## src/rtl/fpu_pkg.sv

```systemverilog
// Shared opcode, FSM-state and strobe-index constants for the FPU front-end sequencer.
package fpu_pkg;

    localparam logic [3:0] OP_ADD  = 4'd0;
    localparam logic [3:0] OP_SUB  = 4'd1;
    localparam logic [3:0] OP_MUL  = 4'd2;
    localparam logic [3:0] OP_DIV  = 4'd3;
    localparam logic [3:0] OP_INV  = 4'd4;
    localparam logic [3:0] OP_ABS  = 4'd5;
    localparam logic [3:0] OP_COM  = 4'd6;
    localparam logic [3:0] OP_BLT  = 4'd7;
    localparam logic [3:0] OP_BEQ  = 4'd8;
    localparam logic [3:0] OP_BGT  = 4'd9;
    localparam logic [3:0] OP_LAST = 4'd9;

    localparam logic [1:0] S_IDLE = 2'd0;
    localparam logic [1:0] S_EXEC = 2'd1;
    localparam logic [1:0] S_RESP = 2'd2;

    localparam int STB_ADD = 0;
    localparam int STB_SUB = 1;
    localparam int STB_MUL = 2;
    localparam int STB_DIV = 3;
    localparam int STB_INV = 4;
    localparam int STB_ABS = 5;
    localparam int STB_COM = 6;
    localparam int STB_BLT = 7;
    localparam int STB_BEQ = 8;
    localparam int STB_BGT = 9;
    localparam int NUM_STB = 10;

    function automatic logic is_branch_op(input logic [3:0] op);
        return (op == OP_BLT) || (op == OP_BEQ) || (op == OP_BGT);
    endfunction

endpackage

```

## src/rtl/fpu_op_sequencer_if.sv

```systemverilog
// Request, ALU and response signals of the sequencer; slave = sequencer view, master = core/ALU view.
interface fpu_op_sequencer_if #(parameter int WIDTH = 32);
    logic             req_valid;
    logic             req_ready;
    logic [3:0]       req_opcode;
    logic [WIDTH-1:0] req_a;
    logic [WIDTH-1:0] req_b;
    logic [WIDTH-1:0] alu_op1;
    logic [WIDTH-1:0] alu_op2;
    logic             alu_add, alu_sub, alu_mul, alu_div, alu_inv;
    logic             alu_abs, alu_com, alu_blt, alu_beq, alu_bgt;
    logic [WIDTH-1:0] alu_result;
    logic             alu_com_result;
    logic             resp_valid;
    logic             resp_ready;
    logic [WIDTH-1:0] resp_data;
    logic             resp_flag;
    logic             resp_err;

    modport slave (
        input  req_valid, req_opcode, req_a, req_b, resp_ready, alu_result, alu_com_result,
        output req_ready, alu_op1, alu_op2,
        output alu_add, alu_sub, alu_mul, alu_div, alu_inv,
        output alu_abs, alu_com, alu_blt, alu_beq, alu_bgt,
        output resp_valid, resp_data, resp_flag, resp_err
    );

    modport master (
        output req_valid, req_opcode, req_a, req_b, resp_ready, alu_result, alu_com_result,
        input  req_ready, alu_op1, alu_op2,
        input  alu_add, alu_sub, alu_mul, alu_div, alu_inv,
        input  alu_abs, alu_com, alu_blt, alu_beq, alu_bgt,
        input  resp_valid, resp_data, resp_flag, resp_err
    );
endinterface

```

## src/rtl/fpu_op_decode.sv

```systemverilog
// Combinational opcode decode: ALU strobe vector, execute latency minus one, branch and illegal flags.
module fpu_op_decode
    import fpu_pkg::*;
#(
    parameter int LAT_FAST = 1,
    parameter int LAT_MUL  = 3,
    parameter int LAT_DIV  = 8,
    parameter int CNT_W    = 3
) (
    input  logic [3:0]         i_opcode,
    output logic [NUM_STB-1:0] o_strobe,
    output logic [CNT_W-1:0]   o_lat_m1,
    output logic               o_branch,
    output logic               o_illegal
);

    always_comb begin
        o_strobe  = '0;
        o_lat_m1  = CNT_W'(LAT_FAST - 1);
        o_branch  = is_branch_op(i_opcode);
        o_illegal = 1'b0;
        case (i_opcode)
            OP_ADD: o_strobe[STB_ADD] = 1'b1;
            OP_SUB: o_strobe[STB_SUB] = 1'b1;
            OP_MUL: begin
                o_strobe[STB_MUL] = 1'b1;
                o_lat_m1          = CNT_W'(LAT_MUL - 1);
            end
            OP_DIV: begin
                o_strobe[STB_DIV] = 1'b1;
                o_lat_m1          = CNT_W'(LAT_DIV - 1);
            end
            OP_INV: o_strobe[STB_INV] = 1'b1;
            OP_ABS: o_strobe[STB_ABS] = 1'b1;
            OP_COM: o_strobe[STB_COM] = 1'b1;
            // Branch compares need the comparator strobe alongside the branch select.
            OP_BLT: begin
                o_strobe[STB_COM] = 1'b1;
                o_strobe[STB_BLT] = 1'b1;
            end
            OP_BEQ: begin
                o_strobe[STB_COM] = 1'b1;
                o_strobe[STB_BEQ] = 1'b1;
            end
            OP_BGT: begin
                o_strobe[STB_COM] = 1'b1;
                o_strobe[STB_BGT] = 1'b1;
            end
            default: o_illegal = 1'b1;
        endcase
    end

endmodule

```

## src/rtl/fpu_op_sequencer.sv

```systemverilog
// FPU front-end: accepts one op, holds ALU strobes/operands for the op latency, returns the captured result.
module fpu_op_sequencer
    import fpu_pkg::*;
#(
    parameter int WIDTH    = 32,
    parameter int LAT_FAST = 1,
    parameter int LAT_MUL  = 3,
    parameter int LAT_DIV  = 8
) (
    input logic                clk,
    input logic                rst_n,
    fpu_op_sequencer_if.slave  bus
);

    localparam int LAT_MAX = (LAT_FAST > LAT_MUL) ? ((LAT_FAST > LAT_DIV) ? LAT_FAST : LAT_DIV)
                                                  : ((LAT_MUL > LAT_DIV) ? LAT_MUL : LAT_DIV);
    localparam int CNT_W   = (LAT_MAX > 1) ? $clog2(LAT_MAX) : 1;

    logic [1:0]         r_state;
    logic [CNT_W-1:0]   r_cnt;
    logic [NUM_STB-1:0] r_strobe;
    logic [WIDTH-1:0]   r_op1;
    logic [WIDTH-1:0]   r_op2;
    logic               r_branch;
    logic               r_resp_valid;
    logic [WIDTH-1:0]   r_resp_data;
    logic               r_resp_flag;
    logic               r_resp_err;

    logic [NUM_STB-1:0] w_strobe;
    logic [CNT_W-1:0]   w_lat_m1;
    logic               w_branch;
    logic               w_illegal;

    fpu_op_decode #(
        .LAT_FAST (LAT_FAST),
        .LAT_MUL  (LAT_MUL),
        .LAT_DIV  (LAT_DIV),
        .CNT_W    (CNT_W)
    ) u_decode (
        .i_opcode  (bus.req_opcode),
        .o_strobe  (w_strobe),
        .o_lat_m1  (w_lat_m1),
        .o_branch  (w_branch),
        .o_illegal (w_illegal)
    );

    always_ff @(posedge clk) begin
        if (!rst_n) begin
            r_state      <= S_IDLE;
            r_cnt        <= '0;
            r_strobe     <= '0;
            r_op1        <= '0;
            r_op2        <= '0;
            r_branch     <= 1'b0;
            r_resp_valid <= 1'b0;
            r_resp_data  <= '0;
            r_resp_flag  <= 1'b0;
            r_resp_err   <= 1'b0;
        end else begin
            case (r_state)
                S_IDLE: if (bus.req_valid) begin
                    r_op1    <= bus.req_a;
                    r_op2    <= bus.req_b;
                    r_cnt    <= w_lat_m1;
                    r_branch <= w_branch;
                    // Illegal opcodes skip the ALU entirely and answer with an error next cycle.
                    if (w_illegal) begin
                        r_state      <= S_RESP;
                        r_resp_valid <= 1'b1;
                        r_resp_err   <= 1'b1;
                        r_resp_data  <= '0;
                        r_resp_flag  <= 1'b0;
                    end else begin
                        r_state  <= S_EXEC;
                        r_strobe <= w_strobe;
                    end
                end
                S_EXEC: if (r_cnt == '0) begin
                    r_state      <= S_RESP;
                    r_strobe     <= '0;
                    r_resp_valid <= 1'b1;
                    r_resp_err   <= 1'b0;
                    r_resp_data  <= r_branch ? '0 : bus.alu_result;
                    r_resp_flag  <= r_branch ? bus.alu_com_result : 1'b0;
                end else begin
                    r_cnt <= r_cnt - 1'b1;
                end
                S_RESP: if (bus.resp_ready) begin
                    r_state      <= S_IDLE;
                    r_resp_valid <= 1'b0;
                end
                default: r_state <= S_IDLE;
            endcase
        end
    end

    assign bus.req_ready  = rst_n && (r_state == S_IDLE);
    assign bus.alu_op1    = r_op1;
    assign bus.alu_op2    = r_op2;
    assign bus.alu_add    = r_strobe[STB_ADD];
    assign bus.alu_sub    = r_strobe[STB_SUB];
    assign bus.alu_mul    = r_strobe[STB_MUL];
    assign bus.alu_div    = r_strobe[STB_DIV];
    assign bus.alu_inv    = r_strobe[STB_INV];
    assign bus.alu_abs    = r_strobe[STB_ABS];
    assign bus.alu_com    = r_strobe[STB_COM];
    assign bus.alu_blt    = r_strobe[STB_BLT];
    assign bus.alu_beq    = r_strobe[STB_BEQ];
    assign bus.alu_bgt    = r_strobe[STB_BGT];
    assign bus.resp_valid = r_resp_valid;
    assign bus.resp_data  = r_resp_data;
    assign bus.resp_flag  = r_resp_flag;
    assign bus.resp_err   = r_resp_err;

endmodule

```

## src/flat_wrapper.sv

```systemverilog
// flat-port wrapper written by rule: the top's interface ports become plain ports
module fpu_op_sequencer_flat import fpu_pkg::*;
#(
    parameter int WIDTH    = 32,
    parameter int LAT_FAST = 1,
    parameter int LAT_MUL  = 3,
    parameter int LAT_DIV  = 8
)
  (clk, rst_n, bus_req_valid, bus_req_opcode, bus_req_a, bus_req_b, bus_resp_ready, bus_alu_result, bus_alu_com_result, bus_req_ready, bus_alu_op1, bus_alu_op2, bus_alu_add, bus_alu_sub, bus_alu_mul, bus_alu_div, bus_alu_inv, bus_alu_abs, bus_alu_com, bus_alu_blt, bus_alu_beq, bus_alu_bgt, bus_resp_valid, bus_resp_data, bus_resp_flag, bus_resp_err);
  fpu_op_sequencer_if #(.WIDTH(WIDTH)) bus_i ();
  input logic clk;
  input logic rst_n;
  input wire logic [$bits(bus_i.req_valid)-1:0] bus_req_valid;
  input wire logic [$bits(bus_i.req_opcode)-1:0] bus_req_opcode;
  input wire logic [$bits(bus_i.req_a)-1:0] bus_req_a;
  input wire logic [$bits(bus_i.req_b)-1:0] bus_req_b;
  input wire logic [$bits(bus_i.resp_ready)-1:0] bus_resp_ready;
  input wire logic [$bits(bus_i.alu_result)-1:0] bus_alu_result;
  input wire logic [$bits(bus_i.alu_com_result)-1:0] bus_alu_com_result;
  output wire logic [$bits(bus_i.req_ready)-1:0] bus_req_ready;
  output wire logic [$bits(bus_i.alu_op1)-1:0] bus_alu_op1;
  output wire logic [$bits(bus_i.alu_op2)-1:0] bus_alu_op2;
  output wire logic [$bits(bus_i.alu_add)-1:0] bus_alu_add;
  output wire logic [$bits(bus_i.alu_sub)-1:0] bus_alu_sub;
  output wire logic [$bits(bus_i.alu_mul)-1:0] bus_alu_mul;
  output wire logic [$bits(bus_i.alu_div)-1:0] bus_alu_div;
  output wire logic [$bits(bus_i.alu_inv)-1:0] bus_alu_inv;
  output wire logic [$bits(bus_i.alu_abs)-1:0] bus_alu_abs;
  output wire logic [$bits(bus_i.alu_com)-1:0] bus_alu_com;
  output wire logic [$bits(bus_i.alu_blt)-1:0] bus_alu_blt;
  output wire logic [$bits(bus_i.alu_beq)-1:0] bus_alu_beq;
  output wire logic [$bits(bus_i.alu_bgt)-1:0] bus_alu_bgt;
  output wire logic [$bits(bus_i.resp_valid)-1:0] bus_resp_valid;
  output wire logic [$bits(bus_i.resp_data)-1:0] bus_resp_data;
  output wire logic [$bits(bus_i.resp_flag)-1:0] bus_resp_flag;
  output wire logic [$bits(bus_i.resp_err)-1:0] bus_resp_err;
  assign bus_i.req_valid = bus_req_valid;
  assign bus_i.req_opcode = bus_req_opcode;
  assign bus_i.req_a = bus_req_a;
  assign bus_i.req_b = bus_req_b;
  assign bus_i.resp_ready = bus_resp_ready;
  assign bus_i.alu_result = bus_alu_result;
  assign bus_i.alu_com_result = bus_alu_com_result;
  assign bus_req_ready = bus_i.req_ready;
  assign bus_alu_op1 = bus_i.alu_op1;
  assign bus_alu_op2 = bus_i.alu_op2;
  assign bus_alu_add = bus_i.alu_add;
  assign bus_alu_sub = bus_i.alu_sub;
  assign bus_alu_mul = bus_i.alu_mul;
  assign bus_alu_div = bus_i.alu_div;
  assign bus_alu_inv = bus_i.alu_inv;
  assign bus_alu_abs = bus_i.alu_abs;
  assign bus_alu_com = bus_i.alu_com;
  assign bus_alu_blt = bus_i.alu_blt;
  assign bus_alu_beq = bus_i.alu_beq;
  assign bus_alu_bgt = bus_i.alu_bgt;
  assign bus_resp_valid = bus_i.resp_valid;
  assign bus_resp_data = bus_i.resp_data;
  assign bus_resp_flag = bus_i.resp_flag;
  assign bus_resp_err = bus_i.resp_err;
  fpu_op_sequencer #(.WIDTH(WIDTH), .LAT_FAST(LAT_FAST), .LAT_MUL(LAT_MUL), .LAT_DIV(LAT_DIV)) u_core (.clk(clk), .rst_n(rst_n), .bus(bus_i));
endmodule
```

## config.mk

```make
export PLATFORM = asap7
export DESIGN_NAME = fpu_op_sequencer_flat
export DESIGN_NICKNAME = d
export VERILOG_FILES = /design/src/rtl/fpu_pkg.sv /design/src/rtl/fpu_op_sequencer_if.sv /design/src/rtl/fpu_op_decode.sv /design/src/rtl/fpu_op_sequencer.sv /design/src/flat_wrapper.sv
export SDC_FILE = /design/constraint.sdc
export NUM_CORES = 1
export LEC_CHECK = 0
export BUFFER_PORTS_ARGS = -buffer_cell BUFx2_ASAP7_75t_R
export CORE_UTILIZATION = 38
export CORNER = BC
export DETAILED_ROUTE_END_ITERATION = 12
export GPL_ROUTABILITY_DRIVEN = 0
export HOLD_SLACK_MARGIN = 12.0
export PLACE_DENSITY = 0.74
export SLEW_MARGIN = 20
export SYNTH_ARGS = -nofsm -noshare
export SYNTH_HDL_FRONTEND = slang
export SYNTH_SLANG_ARGS = --single-unit
```

## constraint.sdc

```tcl
# times in ps, capacitances in fF
create_clock -name clk -period 317 [get_ports clk]
set_input_delay 63.4 -clock clk [delete_from_list [all_inputs] [get_ports clk]]
set_output_delay 63.4 -clock clk [all_outputs]
set_load 2 [all_outputs]
```

Word level (Yosys, flattened, before mapping). Cells that the tools add are included.

Bits in registers: 115. Input bits: 105. Logic and storage cells: 84.

$add $sub $neg: 1. Equal/unequal tests: 17. Muxes and demuxes: 40. Reduce and logical (&&, ||, !) cells: 16.

Operators with widths (count): two-way mux 32 bit (4); one-hot mux 32 bit (2 select lines) (1); two-way mux 10 bit (3); one-hot mux 10 bit (2 select lines) (1); two-way mux 1 bit (19); == test 4 x 3 -> 1 bit, second input constant (4); one-hot mux 3 bit (2 select lines) (2); != test 2 bit, second input constant (5); OR reduction 10 bit (1); == test 4 x 2 -> 1 bit, second input constant (2); == test 4 bit, second input constant (2); two-way mux 2 bit (4); AND reduction 4 bit (2); two-way mux 3 bit (2); one-hot mux 2 bit (3 select lines) (1); AND reduction 3 bit (2); AND reduction 5 bit (1); == test 4 x 1 -> 1 bit, second input constant (1); logical NOT 4 bit (1); one-hot mux 1 bit (2 select lines) (2); OR reduction 4 bit (1); logical NOT 3 bit (1); one-hot mux 1 bit (3 select lines) (1); nonzero test 3 bit (1); 9 further kinds (10).

Logic depth before layout (Yosys ltp). Gate-level depths: netlist of the first run.

Depth in word-level cells: 6. Mapped depth: 7.

Cells and area by module. From an unflattened synthesis of the first run, not the netlist that was laid out.

Cells, all modules: 588. Area total of the unflattened synthesis: 72.667 sq um.

By module, submodules not included: fpu_op_sequencer (instances 1, cells an instance 564, area each 70.480 sq um); fpu_op_decode (instances 1, cells an instance 24, area each 2.187 sq um).

Least setup slack after synthesis of the first run. OpenSTA, ideal clock, no wires.

Kind: input to register. Start point: input port bus_req_opcode[3]. End point: register u_core.r_resp_data[0], in the netlist u_core.bus.resp_data[0]. Setup time: 15.0 ps. Data arrival time: 182.1 ps. Setup slack: 120.0 ps. Stages on the path: 7. Path buffers: 3. Cell sequence: BUFx3 > OA21x2 > AO32x1 > BUFx6f > BUFx6f > AND3x1 > OR2x2.

Longest elaborated chain between the ends: 4.

Ends and longest elaborated chain: from (decl) (RTL line flat_wrapper.sv:14) `input wire logic [$bits(bus_i.req_opcode)-1:0] bus_req_opcode;`; == test 4 x 3 -> 1 bit (tied with other cells) (RTL line fpu_op_decode.sv:22) `case (i_opcode)`; OR reduction 10 bit (no line) *; != test 2 bit (no line) *; AND reduction 4 bit (no line) *; to (signal assigned) (RTL line fpu_op_sequencer.sv:84) `r_resp_data <= r_branch ? '0 : bus.alu_result;`; to (decl) (RTL line fpu_op_sequencer.sv:26) `logic [WIDTH-1:0] r_resp_data;`.

Mark *: on every way between the ends. The rest lies on a longest branch, timed or not. A chain may end at the register's enable or synchronous reset.

Worst setup path in the final report of the first run.
Start point: register u_core.r_state[0]. End point: register u_core.r_op1[29], in the netlist u_core.bus.alu_op1[29].

Longest elaborated chain between the ends: 2.

Ends and longest elaborated chain: from (decl) (RTL line fpu_op_sequencer.sv:19) `logic [1:0] r_state;`; from (signal assigned) (RTL line fpu_op_sequencer.sv:50) `r_state <= S_IDLE;`; from (signal assigned) (RTL line fpu_op_sequencer.sv:69) `r_state <= S_RESP;`; from (signal assigned) (RTL line fpu_op_sequencer.sv:75) `r_state <= S_EXEC;`; logical NOT 2 bit (RTL line fpu_op_sequencer.sv:61) `case (r_state)`; AND reduction 2 bit (no line); to (signal assigned) (RTL line fpu_op_sequencer.sv:63) `r_op1 <= bus.req_a;`; to (decl) (RTL line fpu_op_sequencer.sv:22) `logic [WIDTH-1:0] r_op1;`.

Every way passes these cells.

==> flow_summary.toml, run 1 <==
[status]
status = "completed"

[setup_path]
required_ps = 375
worstSetupPathType = "reg -> reg"
crit_path_end_kind = "register"
path_delay_family = "simple AND/OR/NAND/NOR gates"
critPathBufInv = 2
path_cells = "INVx2 -> OR3x1 -> BUFx6f -> OR2x2 -> OA211x2"
max_stage_delay_ps = 61
cp-start-kind = "register"
cp_data_arrival_time_ps = 300
cp_num_cells = 5
r2r-end = "u_core.bus.alu_op1[29]"
slowest_stage = "DFFHQNx1"
path_max_fanout = 64
reg2reg_from = "u_core.r_state[0]"
rr_worst_depth = 5
regToRegSetupSlack_ps = 75

[floorplan]
start_util_pct = 38.5
die_w_um = 15.9
die_h_um = 15.9
ios = 215
core_um2 = 190
dieArea_um2 = 253
num_rows = 51

[global_route]
grt_pass1_wl_um = 2610
overflow = 0
first_global_vias = 5225
grt_max_degree = 67
grt.total_usage_pct = 8.14

[cts]
h-tree-depth = 4
cts_made_buffers = 17
cts_resized = 0
postCtsSetupRepairBufs = 0
clockRootBuffer = "BUFx4"
tritoncts = "done"
numClockSinks = 115
clk_latency_ps = 63
path_clk_slew_ps = 11
postCtsHoldBufs = 0
clockBufferDepth = 2

[drt]
via_count = 5698
first_pass_iters = 4
vias_per_cell = 6.32
drtIter0Drc = 153
wl_m4_um = 195
wl_um = 1690
drt-m2-wl_um = 651
wl_per_cell_um = 1.87
ant_nets = 0
wl_m3_um = 720
drc_errors = 0

[synth]
synth_area_leaders = "DFFHQNx1 46%, OR2x2 12%, OA211x2 11%, AND3x1 8.7%, INVx1 7.2%"
yosysTopAreaCellShare_pct = 45.7
synth_cells = 592
async_flop_share_pct = 0
yosys.area.top_type = "DFFHQNx1"
yosys_warnings = 1
synth_top_flop_cell = "DFFHQNx1"
syn_area_um2 = 73.4
synthesis.nets = 697
ys_seq_area_share_pct = 45.7
avgSynthCellArea_um2 = 0.124
ys_seq_elements = 115
ys_types = 29

[final_layout]
drive_gt1_share_pct = 54.4
area_delta_synth_final_pct = 29.0
n_antenna_cell = 0
nNetsFinal = 893

[hold_path]
holdCritStartpoint = "bus_alu_result[20]"
holdPathEnd = "u_core.bus.resp_data[20]"
holdPathStages = 3
worstHoldPathType = "in -> reg"

[power]
pwr-share-seq_pct = 38.2
power_density_mw_per_mm2 = 17100
p_leak_uw = 0.0626
switching_share_pct = 24.4
combPwrFrac_pct = 17.2
net-switching-power_uw = 395
power.total_uw = 1620
clkPwrFrac_pct = 44.6
internal_power_uw = 1230
vdd_drop_max_mv = 4.90

[job]
drv_cap = 0

[sta]
rsz0062_at_grt = "no"
fmax_mhz = 4140
timing.final.crit_share_pct = 76.2
clock_skew_ps = 6.90
worstMarginPinSlew_ps = 148
layout_min_cycle_time_ps = 242
slew_viol_final = 0
setup_viol = 0
setup_tns_ps = 0
fin_hold_ws_ps = 22.3
slew_headroom_pct = 53.8
finalHoldViolations = 0

[place]
io_buffer_count = 214
dp_hpwl_um = 1200
## through the flow
stage | cells | cell area, um^2 | worst slack [ps] | util, %
6_report | 902 | 94.6 | 75.4 | 49.7
5_1_grt | 902 | 94.6 | 69.8 | 49.7
4_1_cts | 902 | 94.6 | 77.0 | 49.7
3_5_place_dp | 871 | 88.9 | 80.0 | 46.7
3_3_place_gp | 871 | 88.9 | 83.1 | 46.7
2_1_floorplan | 592 | 73.4 | 120 | -
## cell usage in the layout (no fill, tap or decap), drive strengths merged, types with 6 or more instances in the layout
| cell | synthesis | final |
|---|---|---|
| NAND2 | 8 | 8 |
| BUF | 44 | 248 |
| OA211 | 70 | 70 |
| INV | 122 | 126 |
| AND3 | 74 | 74 |
| AND2 | 6 | 6 |
| OR2 | 97 | 97 |
| AO21 | 9 | 9 |
| DFFHQN | 115 | 115 |
| OR4 | 6 | 6 |
| OAI21 | 7 | 7 |
| OR3 | 7 | 7 |
## worst reg2reg max path, stage delays in order (launching register included)
cell	delay, ps
DFFHQNx1	61
INVx2	32
OR3x1	30
BUFx6f	18
OR2x2	74
OA211x2	26
## metal layers
layer	vias up	global-route usage, %
M7	-	0
M6	0	0
M5	2	3.54
M4	129	3.79
M3	380	14.2
M2	2876	18.8
M1	2311	-
## synthesized netlist by cell type, drive strengths merged (2+ instances only)
cell type	number
AOI211	2
INV	122
OA211	70
AND3	74
AO211	2
NAND2	8
BUF	44
DFFHQN	115
OR3	7
OA21	5
AND4	5
OR4	6
OAI21	7
AND2	6
AO21	9
AO221	2
OR2	97
AO32	3
NOR2	2
## state kept, by name, summed over array words and instances (netlist names)
name and cells:
u_core.bus.resp_data 32, u_core.r_branch 1, u_core.r_cnt 3, u_core.bus.resp_err 1, u_core.bus.resp_valid 1, u_core.r_state 2, u_core.r_strobe 10, u_core.bus.alu_op1 32
u_core.bus.resp_flag 1, u_core.bus.alu_op2 32
## cell type report
| type | instances | area (um^2) |
|---|---|---|
| clock inverter | 4 | 0.321 |
| inverter | 122 | 5.37 |
| multi-input combinational | 311 | 30.7 |
| sequential | 115 | 33.5 |
| fill | 1007 | 95.7 |
| timing repair buffer | 221 | 16.3 |
| clock buffer | 27 | 5.44 |
| tap | 102 | 2.97 |
## cells by family (layout without fill, tap and decap cells)
group	after synthesis	count (layout)	synth area share, %
flops	115	115	45.7
compound gates	103	103	16.5
buf+inv	166	374	12.4
simple gates	208	208	25.4
## power by group through the flow
stage | clock (uW) | combinational, uW | sequential (uW)
2_1_floorplan | 0 | 208 | 632
3_3_place_gp | 0 | 277 | 635
3_5_place_dp | 0 | 278 | 635
4_1_cts | 730 | 279 | 620
5_1_grt | 750 | 292 | 621
6_report | 723 | 278 | 620
## worst max-delay path by stage
stage,to,slack (ps),from
2_1_floorplan,u_core.bus.resp_data[0],120,bus_req_opcode[3]
3_3_place_gp,u_core.r_cnt[2],83,u_core.r_state[1]
3_5_place_dp,u_core.r_cnt[2],80,u_core.r_state[1]
4_1_cts,bus_req_ready,77,u_core.r_state[1]
5_1_grt,u_core.r_cnt[2],70,u_core.r_state[1]
6_report,u_core.bus.alu_op1[29],75,u_core.r_state[0]
Power figures use the tool's default switching activity.
==> run 2, diff against run 1 <==
==> constraint.sdc (replaced) <==
# times in ps, capacitances in fF
create_clock -name clk -period 250 [get_ports clk]
set_input_delay 50 -clock clk [delete_from_list [all_inputs] [get_ports clk]]
set_output_delay 50 -clock clk [all_outputs]
set_load 2 [all_outputs]
==> run 2 against run 1 <==
Against the previous run:
- die area unchanged
- combinational power grew 35%
- core utilization increased by 1.7 points
- non-clock buffer count increased by 38
- clock-buffer cell count is 2 higher
- sequential cell count is the same
- final cell count rose by 4.3%
- clock power increased by 31%
==> flow_summary.toml, run 2 (synthesis gave the netlist of run 1 again) <==
[status]
status = "completed"

[sta]
timing.final.crit_share_pct = 89.0
worstMarginPinSlew_ps = 140
fmax_mhz = 4490
setup_tns_ps = 0
slew_headroom_pct = 56.3
finalHoldViolations = 0
slew_viol_final = 0
setup_viol = 0
rsz0062_at_grt = "no"
fin_hold_ws_ps = 15.5
clock_skew_ps = 3.59
layout_min_cycle_time_ps = 223

[cts]
h-tree-depth = 4
numClockSinks = 115
clockRootBuffer = "BUFx4"
clk_latency_ps = 60
cts_resized = 0
tritoncts = "done"
path_clk_slew_ps = 11
postCtsSetupRepairBufs = 0
cts_made_buffers = 17
clockBufferDepth = 2

[drt]
vias_per_cell = 6.34
drc_errors = 0
wl_per_cell_um = 1.81
top_layer = "M5"
drt-m2-wl_um = 646
wl_m4_um = 202
first_pass_iters = 3
wl_m3_um = 742
via_count = 5967
wl_um = 1700
ant_nets = 0
drtIter0Drc = 156

[final_layout]
n_antenna_cell = 0
area_delta_synth_final_pct = 33.5
design_area_um2 = 97.9
final_common_cell = "BUFx2"
nNetsFinal = 931
final_util_pct = 51.4
final_cell_mix = "250 x BUFx2, 120 x INVx1, 115 x DFFHQNx1"
drive_gt1_share_pct = 56.5

[floorplan]
dieArea_um2 = 253
start_util_pct = 38.5
die_w_um = 15.9
core_um2 = 190
die_h_um = 15.9
ios = 215
num_rows = 51

[job]
drv_cap = 0

[place]
dp_hpwl_um = 1190
placed_area_um2 = 89.5
io_buffer_count = 214

[setup_path]
required_ps = 200
regToRegSetupSlack_ps = 29
slowest_stage = "DFFHQNx1"
path_cells = "BUFx3 -> AND3x1 -> BUFx2"
rr_worst_depth = 5
reg2reg_from = "u_core.r_state[0]"
path_max_fanout = 9
crit_path_end_kind = "output pin"
worstSetupPathType = "reg -> out"
cp_data_arrival_time_ps = 173
max_stage_delay_ps = 51
cp-start-kind = "register"
r2r-end = "u_core.bus.alu_op2[20]"

[power]
power_density_mw_per_mm2 = 21500
pwr-share-seq_pct = 37.2
clkPwrFrac_pct = 45.1
p_leak_uw = 0.0650
power.total_uw = 2110
switching_share_pct = 23.9
net-switching-power_uw = 504
combPwrFrac_pct = 17.7
internal_power_uw = 1600
vdd_drop_max_mv = 5.81

[hold_path]
holdPathStages = 3
holdCritStartpoint = "bus_alu_com_result"
worstHoldPathType = "in -> reg"
holdPathEnd = "u_core.bus.resp_flag"

[global_route]
grt.total_usage_pct = 8.29
grt_max_degree = 71
first_global_vias = 5628
overflow = 0
grt_pass1_wl_um = 2690
## run 2: per-layer routing
metal	vias up	global-route usage (%)
M6	0	0
M4	128	4.20
M3	406	15.3
M5	0	3.19
M7	-	0
M2	3045	18.2
M1	2388	-
## run 2: timing repair
item	4_1_cts	5_1_grt
hold buffers	31	2
endpoints found under the setup margin	0	0
endpoints found under the hold margin	31	2
## run 2: worst max path at each step
stage / slack, ps / endpoint / depth (start not counted) / startpoint
2_1_floorplan: 66 / u_core.bus.resp_data[0] / 7 / bus_req_opcode[3]
3_5_place_dp: 44 / u_core.bus.alu_op2[1] / 5 / u_core.r_state[0]
6_report: 27 / bus_req_ready / 3 / u_core.r_state[1]
4_1_cts: 25 / bus_req_ready / 3 / u_core.r_state[1]
3_3_place_gp: 47 / u_core.bus.resp_data[15] / 6 / bus_req_opcode[3]
5_1_grt: 19 / bus_req_ready / 3 / u_core.r_state[1]
## run 2: area by class of cell
| class | instances | area, um^2 |
|---|---|---|
| multi-input cells | 311 | 30.7 |
| clock inverters | 3 | 0.248 |
| clock buffers | 29 | 5.77 |
| inverters | 122 | 5.37 |
| repair buffers | 259 | 19.3 |
| fillers | 987 | 92.4 |
| flip-flops and latches | 115 | 33.5 |
| well taps | 102 | 2.97 |
## run 2: critical path, delay by kind of cell (launching register included)
| family | cells | cell delay (ps) |
|---|---|---|
| simple gates | 1 | 20 |
| flops | 1 | 51 |
| buf+inv | 2 | 41 |
## run 2: metrics by stage
step | cells | setup WS, ps
after floorplan | 592 | 66.4
after detailed placement | 876 | 44.5
final | 941 | 27.5
after global placement | 876 | 47.1
after CTS | 939 | 25.2
after global routing | 941 | 19.2
## run 2: power groups by stage
stage                     Sequential (uW)  Clock [uW]  Combinational (uW)
after floorplan                       801           0                 264
after global placement                803           0                 360
after detailed placement              804           0                 362
after CTS                             784         961                 374
after global routing                  785         983                 392
final                                 784         950                 374
==> run 3, diff against run 2 <==
--- a/config.mk
+++ b/config.mk
@@ -11,6 +11,7 @@
 export DETAILED_ROUTE_END_ITERATION = 12
 export GPL_ROUTABILITY_DRIVEN = 0
 export HOLD_SLACK_MARGIN = 12.0
+export MAX_ROUTING_LAYER = M5
 export PLACE_DENSITY = 0.74
 export SLEW_MARGIN = 20
 export SYNTH_ARGS = -nofsm -noshare
==> run 3 against run 2 <==
Against the previous run:
- critical path depth unchanged
- non-clock buffer count increased by 1
- sequential share of layout area about the same
- critical endpoint is now u_core.bus.alu_op2[2]
- largest cell class unchanged
==> flow_summary.toml, run 3 (synthesis gave the netlist of run 1 again) <==
[status]
status = "completed"

[drt]
vias_per_cell = 6.24
drc_errors = 0
wl_per_cell_um = 1.82
drtIter0Drc = 116
ant_nets = 0
wl_um = 1720
via_count = 5882
first_pass_iters = 4

[setup_path]
crit_path_end_kind = "register"
cp_data_arrival_time_ps = 273
reg2reg_from = "u_core.r_state[1]"
rr_worst_depth = 3
path_cells = "AND3x4 -> BUFx6f -> OA211x2"
slowest_stage = "DFFHQNx1"
regToRegSetupSlack_ps = 33
r2r-end = "u_core.bus.alu_op2[2]"
worstSetupPathType = "reg -> reg"
path_max_fanout = 67
critPathBufInv = 1
path_delay_family = "flip-flops"
cp-start-kind = "register"
max_stage_delay_ps = 56
required_ps = 306

[power]
combPwrFrac_pct = 17.8
p_leak_uw = 0.0649
net-switching-power_uw = 507
switching_share_pct = 24.1
clkPwrFrac_pct = 44.8
pwr-share-seq_pct = 37.4
power_density_mw_per_mm2 = 21400
vdd_drop_max_mv = 5.71
internal_power_uw = 1590

[sta]
setup_viol = 0
worstMarginPinSlew_ps = 185
timing.final.crit_share_pct = 86.9
finalHoldViolations = 0
clock_skew_ps = 2.90
fin_hold_ws_ps = 16.1
setup_tns_ps = 0
slew_viol_final = 0
rsz0062_at_grt = "no"
layout_min_cycle_time_ps = 217
slew_headroom_pct = 42.2
fmax_mhz = 4600

[final_layout]
n_antenna_cell = 0
final_cell_mix = "251 x BUFx2, 120 x INVx1, 115 x DFFHQNx1"
final_common_cell = "BUFx2"
final_util_pct = 51.5
nNetsFinal = 932
area_delta_synth_final_pct = 33.5
n_fill_cell = 932
seqCellArea_um2 = 33.5
drive_gt1_share_pct = 56.5
multi_input_area_um2 = 30.7

[global_route]
grt_pass1_wl_um = 2640
overflow = 0
first_global_vias = 5479
grt_max_degree = 68
grt.total_usage_pct = 10.7

[hold_path]
holdCritStartpoint = "rst_n"
holdPathEnd = "u_core.r_strobe[0]"
worstHoldPathType = "in -> reg"
holdPathStages = 3

[floorplan]
core_um2 = 190
start_util_pct = 38.5
die_h_um = 15.9
die_w_um = 15.9
ios = 215
dieArea_um2 = 253
num_rows = 51

[cts]
path_clk_slew_ps = 11
postCtsSetupRepairBufs = 0
clk_latency_ps = 60
h-tree-depth = 4
postCtsHoldBufs = 31
cts_resized = 0
clockBufferDepth = 2
clockRootBuffer = "BUFx4"
tritoncts = "done"
numClockSinks = 115
cts_made_buffers = 17

[place]
io_buffer_count = 214
dp_hpwl_um = 1200

[job]
drv_cap = 0
## run 3: how the worst max path moves through the flow
| stage | from | depth (start not counted) | slack, ps | endpoint |
|---|---|---|---|---|
| floorplan | bus_req_opcode[3] | 7 | 66 | u_core.bus.resp_data[0] |
| global placement | bus_req_opcode[3] | 6 | 47 | u_core.bus.resp_data[0] |
| detailed placement | u_core.r_state[0] | 5 | 45 | u_core.bus.alu_op1[25] |
| CTS | u_core.r_state[1] | 2 | 39 | bus_req_ready |
| global route | u_core.r_state[1] | 2 | 34 | bus_req_ready |
| finish | u_core.r_state[1] | 3 | 33 | u_core.bus.alu_op2[2] |
## run 3: cell type report
type | count | share of cell area [%]
inverters | 122 | 5.48
clock buffers | 28 | 5.79
flip-flops and latches | 115 | 34.2
repair buffers | 260 | 19.8
multi-input cells | 311 | 31.4
well taps | 102 | 3.04
clock inverters | 4 | 0.298
## run 3: routing by layer
metal / track usage [%] / wire [um]
M6: - / 0
M4: 3.41 / 181
M7: - / 0
M5: 4.28 / 136
M2: 19.2 / 693
M3: 14.0 / 707
## run 3: worst min-delay path, cell delays in order
cell,delay (ps)
BUFx2,18
NAND2x1,11
OAI21x1,7
## run 3: power by group through the flow
stage	registers, uW	logic (uW)	clock network [uW]
global placement	804	361	0
finish	784	374	940
CTS	785	374	951
detailed placement	804	362	0
floorplan	801	264	0
global route	786	391	976
## run 3: through the flow
stage	instance area (um^2)	setup WS, ps	instances	total power (uW)
detailed placement	89.6	45.2	877	1170
global placement	89.6	46.8	877	1160
CTS	97.8	39.2	940	2110
finish	97.9	32.7	942	2100
global route	97.9	33.9	942	2150
floorplan	73.4	66.4	592	1070
